**config.mk**
```make
export PLATFORM = ihp-sg13g2
export DESIGN_NAME = raptor64_btb
export DESIGN_NICKNAME = d
export VERILOG_FILES = /design/src/rtl/raptor64_btb.sv
export SDC_FILE = /design/constraint.sdc
export NUM_CORES = 2
export LEC_CHECK = 0
export BUFFER_PORTS_ARGS = -buffer_cell sg13g2_buf_2
export CORE_MARGIN = 20
export CORE_UTILIZATION = 55
export CTS_BUF_LIST = sg13g2_buf_16
export DETAILED_ROUTE_END_ITERATION = 10
export PLACE_DENSITY = 0.86
export SLEW_MARGIN = 20
export SYNTH_ARGS = -nofsm -noshare
export SYNTH_HDL_FRONTEND = slang
export SYNTH_SLANG_ARGS = --single-unit
export TNS_END_PERCENT = 50
```
**constraint.sdc**
```tcl
create_clock -name clk -period 3.51 [get_ports clk]
set_input_delay 0.1755 -clock clk [delete_from_list [all_inputs] [get_ports clk]]
set_output_delay 0.1755 -clock clk [all_outputs]
set_load 0.05 [all_outputs]
```
**src/rtl/raptor64_btb.sv**
```systemverilog
// raptor64_btb: 64-entry direct-mapped branch target buffer for the Raptor64
// fetch stage, indexed by pc[7:2]. Filled from EX on taken branches; a
// hardware sweep invalidates every entry after reset.
// Build option: define RAPTOR64_BTB_TAG_EN to store and compare pc[63:8] tags;
// left undefined, the table is tagless and aliasing PCs share an entry.
//
// state | meaning
// CLEAR | sweep writing valid=0 at clr_idx, lookups and updates suppressed
// RUN   | normal lookup and update
module raptor64_btb (
  input  logic        clk,
  input  logic        rst,
  input  logic [63:0] pc,
  input  logic        predict_taken,
  input  logic        advanceX,
  input  logic        xIsBranch,
  input  logic [63:0] xpc,
  input  logic        takb,
  input  logic [63:0] xtarget,
  output logic        btb_hit,
  output logic [63:0] btb_target,
  output logic        fetch_redirect,
  output logic        busy
);

  typedef enum logic {CLEAR = 1'b0, RUN = 1'b1} state_t;

  state_t      state, state_nx;
  logic [5:0]  clr_idx;
  logic [63:0] valid;
  logic [61:0] tgt_mem [64];
  logic [5:0]  rd_idx;
  logic [5:0]  wr_idx;
  logic        upd;
  logic        tag_ok;

`ifdef RAPTOR64_BTB_TAG_EN
  logic [55:0] tag_mem [64];
  logic        unused_lsb;
  assign unused_lsb = ^{pc[1:0], xtarget[1:0], xpc[1:0]};
`else
  logic        unused_bits;
  assign unused_bits = ^{pc[1:0], pc[63:8], xtarget[1:0], xpc[1:0], xpc[63:8]};
`endif

  assign rd_idx = pc[7:2];
  assign wr_idx = xpc[7:2];
  assign busy   = (state == CLEAR);
  assign upd    = advanceX & xIsBranch & takb & ~busy;

  // State register and sweep pointer; reset restarts the sweep from entry 0.
  always_ff @(posedge clk) begin
    if (rst) begin
      state   <= CLEAR;
      clr_idx <= 6'd0;
    end else begin
      state <= state_nx;
      if (state == CLEAR) clr_idx <= clr_idx + 6'd1;
    end
  end

  // Next state: leave CLEAR after the write that clears entry 63.
  always_comb begin
    state_nx = state;
    case (state)
      CLEAR:   if (clr_idx == 6'd63) state_nx = RUN;
      RUN:     state_nx = RUN;
      default: state_nx = CLEAR;
    endcase
  end

  // Valid bits: the sweep clears one entry per cycle, taken branches set theirs.
  always_ff @(posedge clk) begin
    if (!rst && state == CLEAR) valid[clr_idx] <= 1'b0;
    else if (upd)               valid[wr_idx]  <= 1'b1;
  end

  // Target (and tag) payload; written only on an accepted update.
  always_ff @(posedge clk) begin
    if (upd) begin
      tgt_mem[wr_idx] <= xtarget[63:2];
`ifdef RAPTOR64_BTB_TAG_EN
      tag_mem[wr_idx] <= xpc[63:8];
`endif
    end
  end

  // Combinational lookup; the pre-write contents are seen during a write.
  always_comb begin
`ifdef RAPTOR64_BTB_TAG_EN
    tag_ok = (tag_mem[rd_idx] == pc[63:8]);
`else
    tag_ok = 1'b1;
`endif
    btb_hit        = valid[rd_idx] & tag_ok & ~busy;
    btb_target     = btb_hit ? {tgt_mem[rd_idx], 2'b00} : 64'd0;
    fetch_redirect = btb_hit & predict_taken;
  end

endmodule

```
==> results.md <==
* Gates resized, CTS repair at 0
* Placer's final routability congestion estimate at between 0.5 and 0.6
* Remaining max-slew budget at the tightest pin at 0.574
* Maximum clock frequency at between 0.3 and 0.4 GHz
* Core region area at approximately 0.63 sq mm
* Cell area after synthesis at between 0.3 and 0.4 sq mm
* Maximum VDD drop at roughly 6.5 mV
* Stage delay of the slowest cell on the critical path at around 0.61 ns
* Average instance area after synthesis at about 29 sq um
* Clock latency at the later pin of the worst-skew pair at 0.55 ns
* FF-to-FF path depth at 7
* Nature of the critical path endpoint: primary output
* Net switching power figure at roughly 17 mW
* Final layout net count at 17721
* Count of TritonRoute iterations in the first routing pass at 7
* Number of violations of the max-capacitance limit at 0
* Final HPWL from detailed placement at roughly 630000 um
* Placement-stage worst setup slack at ~0.40 ns
* Pin count of the biggest net entering global routing at 17
* Metal4 routed wirelength at ~64000 um
* Metal2 wire length at between 400000 and 500000 um
* Number of rows in the core area at 210
* Number of distinct library cells after synthesis at 41
* TritonCTS clock tree: built
* Most frequent cells in the layout: 4039 x sg13g2_dfrbpq_1, 4039 x sg13g2_tiehi, 4006 x sg13g2_mux2_1
* Run status: finished, violations left
* DIE AREA at between 0.7 and 0.8 sq mm
* Number of global-route vias before repair at around 120k
* Slowest cell on crit path: sg13g2_buf_1
* Data arrival time of the critical path at ~3.0 ns
* Wirelength, routed at roughly 860000 um
* Worst-margin pin slew at ~1.1 ns
* Data required time at the worst endpoint at approximately 3.3 ns
* Synth warn at 1
* Num CTS Buffers at roughly 700
* Clk Tree Root Cell: sg13g2_buf_16
* Via density per instance at 6.91
* Switching share of power at 0.154
* All-layer global routing usage at 0.151
* Power share of the combinational group at 0.035
* Hold Violations, Final at 0
* Sequential area share after synthesis at 0.565
* Clock slew at the register clock pins of the worst setup and hold paths at 0.03 ns
* Post-route clock period utilization at 0.914
* Input/output buffers at 144
* Setup crit start kind: input pin
* Count of final max-slew check failures at 0
* Die extent in y at approximately 840 um
* Number of setup buffers added after CTS at 0
* Htree depth at 7
* Maximum fanout along the worst path at 8
* Violated checks: fanout limit
* First-pass GRT wire length at roughly 1200000 um
* Num tapcells at 0
* Accumulated negative setup slack at 0 ns
* FF+latch area at a little under 0.2 sq mm
* CP Depth at 11
* Critical path's most frequent cell: sg13g2_buf_1
* WP buf/inv at 5
* Int Pwr at about 93 mW
* Min-delay worst type: input pin to flop
* Post-route clock skew at around 0.017 ns
* P&R area growth vs syn at 15.4%
* Clock sink count at between 4000 and 5000
* Clock period minus final worst setup slack at around 3.2 ns
* Setup repair after global routing missed its margin: false
* Wire length on Metal3 at around 380000 um
* DR vias at ~120k
* Worst reg-to-reg setup slack at approximately 0.64 ns
* Count of cells along the worst hold path at 4
* Hold-fix buffers, CTS at 67
* Antenna-violating nets left at 0
* Critical path cell sequence: buf_2 -> buf_1 -> buf_1 -> buf_1 -> mux4_1 -> mux2_1 -> nor2_1 -> nor4_1 -> a22oi_1 -> nor2_2 -> buf_2
* Horizontal die dimension at 838 um
* Synthesized instance count at ~12000
* Layout fillers at ~26000
* LEAKAGE at 17500 nW
* Setup Viol. Count Final at 0
* Number of violations reported at the end of detailed-routing iteration 0 at between 10000 and 15000
* Power Dens Cells at between 200 and 300 mW/mm^2
* Sequential share of power at 0.565
* Total congestion overflow after global routing at 0
* Initial core utilization at 0.553
* Initial antenna violation count at 32
* Footprint of the multi-input gates at 0.126 sq mm
* Worst Slack Setup Final at ~0.3 ns
* Final routed DRC violation total at 0
* Maximum buffer depth of the clock tree at 5
* Top-level I/O count at ~270
* Routed wire per std cell at about 50 um
* Max-fanout violation count at 6
* Category of the critical setup timing path: input pin to primary output
* Final hold slack at around 0.21 ns
* CP top delay family: buffers and inverters
* Yosys reg bits at between 4000 and 5000
* Ratio of cells with drive above 1 in the final layout at 0.0859
* Relative contribution of the clock network to total power at 0.399
## area by class of cell
cell class	count	share of cell area
tie cells	4041	0.0725
clock buffers	709	0.0795
diodes	13	0.000175
clock inverters	1	0.0000135
repair buffers	2206	0.0476
flip-flops and latches	4039	0.489
inverters	14	0.000220
multi-input cells	6519	0.311
## routing by layer
metal,GRT usage,vias up,share of wire
Metal1,-,55617,-
Metal2,0.351,59356,0.48
Metal3,0.245,5962,0.44
Metal4,0.0173,252,0.075
Metal5,0.00192,-,0.0052
## power groups by stage
stage / registers [mW] / clock network [mW] / logic [mW]
2_1_floorplan: 63.0 / 0 / 2.92
5_1_grt: 62.5 / 45.4 / 4.11
4_1_cts: 62.5 / 43.7 / 3.71
3_5_place_dp: 63.0 / 0 / 3.62
3_3_place_gp: 63.0 / 0 / 3.60
6_report: 62.5 / 44.1 / 3.91
## stage by stage
| step | cells | util | area, sq um | power, mW |
|---|---|---|---|---|
| final | 17542 | 0.638 | 404000 | 110 |
| after global routing | 17537 | 0.638 | 404000 | 112 |
| after CTS | 17529 | 0.638 | 404000 | 110 |
| after detailed placement | 16752 | 0.586 | 371000 | 66.6 |
| after global placement | 16752 | 0.586 | 371000 | 66.6 |
| after floorplan | 16042 | - | 380000 | 65.9 |
## final timing paths
check | from | end
worst min register to register | valid[33] | valid[33]
worst max-delay path | pc[5] | btb_target[16]
worst max register to register | state | tgt_mem[50][22]
worst min-delay path | xpc[2] | valid[28]
## synth_stat cells, drive strengths merged
master / count / area, sq um
a21oi: 120 / 1240
a221oi: 35 / 508
a22oi: 272 / 2950
and2: 41 / 376
and3: 4 / 50.8
and4: 1 / 16.3
buf: 1429 / 27000
dfrbpq: 4039 / 198000
inv: 14 / 88.9
mux2: 4006 / 72700
mux4: 1014 / 38600
nand2: 235 / 1830
nand2b: 117 / 1060
nand3: 53 / 481
nand3b: 5 / 63.5
nand4: 23 / 250
nor2: 236 / 1830
nor2b: 30 / 287
nor3: 40 / 377
nor4: 33 / 566
o21ai: 239 / 2170
or2: 7 / 63.5
or3: 3 / 38.1
tiehi: 1 / 7.26
tielo: 1 / 7.26
xnor2: 3 / 43.5
xor2: 2 / 29.0
## sequential cells by signal (all words and copies together) (netlist names)
| signal | cells |
|---|---|
| tgt_mem | 3968 |
| valid | 64 |
| clr_idx | 6 |
| state | 1 |
## worst register-to-register path, stage by stage (launching register included)
cell and delay, ns:
sg13g2_dfrbpq_1 0.32, sg13g2_and4_2 0.34, sg13g2_nor2b_2 0.22, sg13g2_nand2_1 0.40, sg13g2_nor2_2 0.71, sg13g2_buf_4 0.34, sg13g2_buf_2 0.21, sg13g2_mux2_1 0.21
## kinds of logic (layout without fill, tap and decap cells)
group	after synthesis	in the layout	synth area share
muxes	5020	5020	0.318
DFF	4039	4039	0.565
other	2	4054	0.0000414
and+or+nand+nor	828	828	0.0208
AOI/OAI and AO/OA	666	666	0.0196
buffers and inverters	1443	2930	0.0772
xor gates and xnor gates	5	5	0.000207
Note: power is estimated with default switching activity, not from simulation.
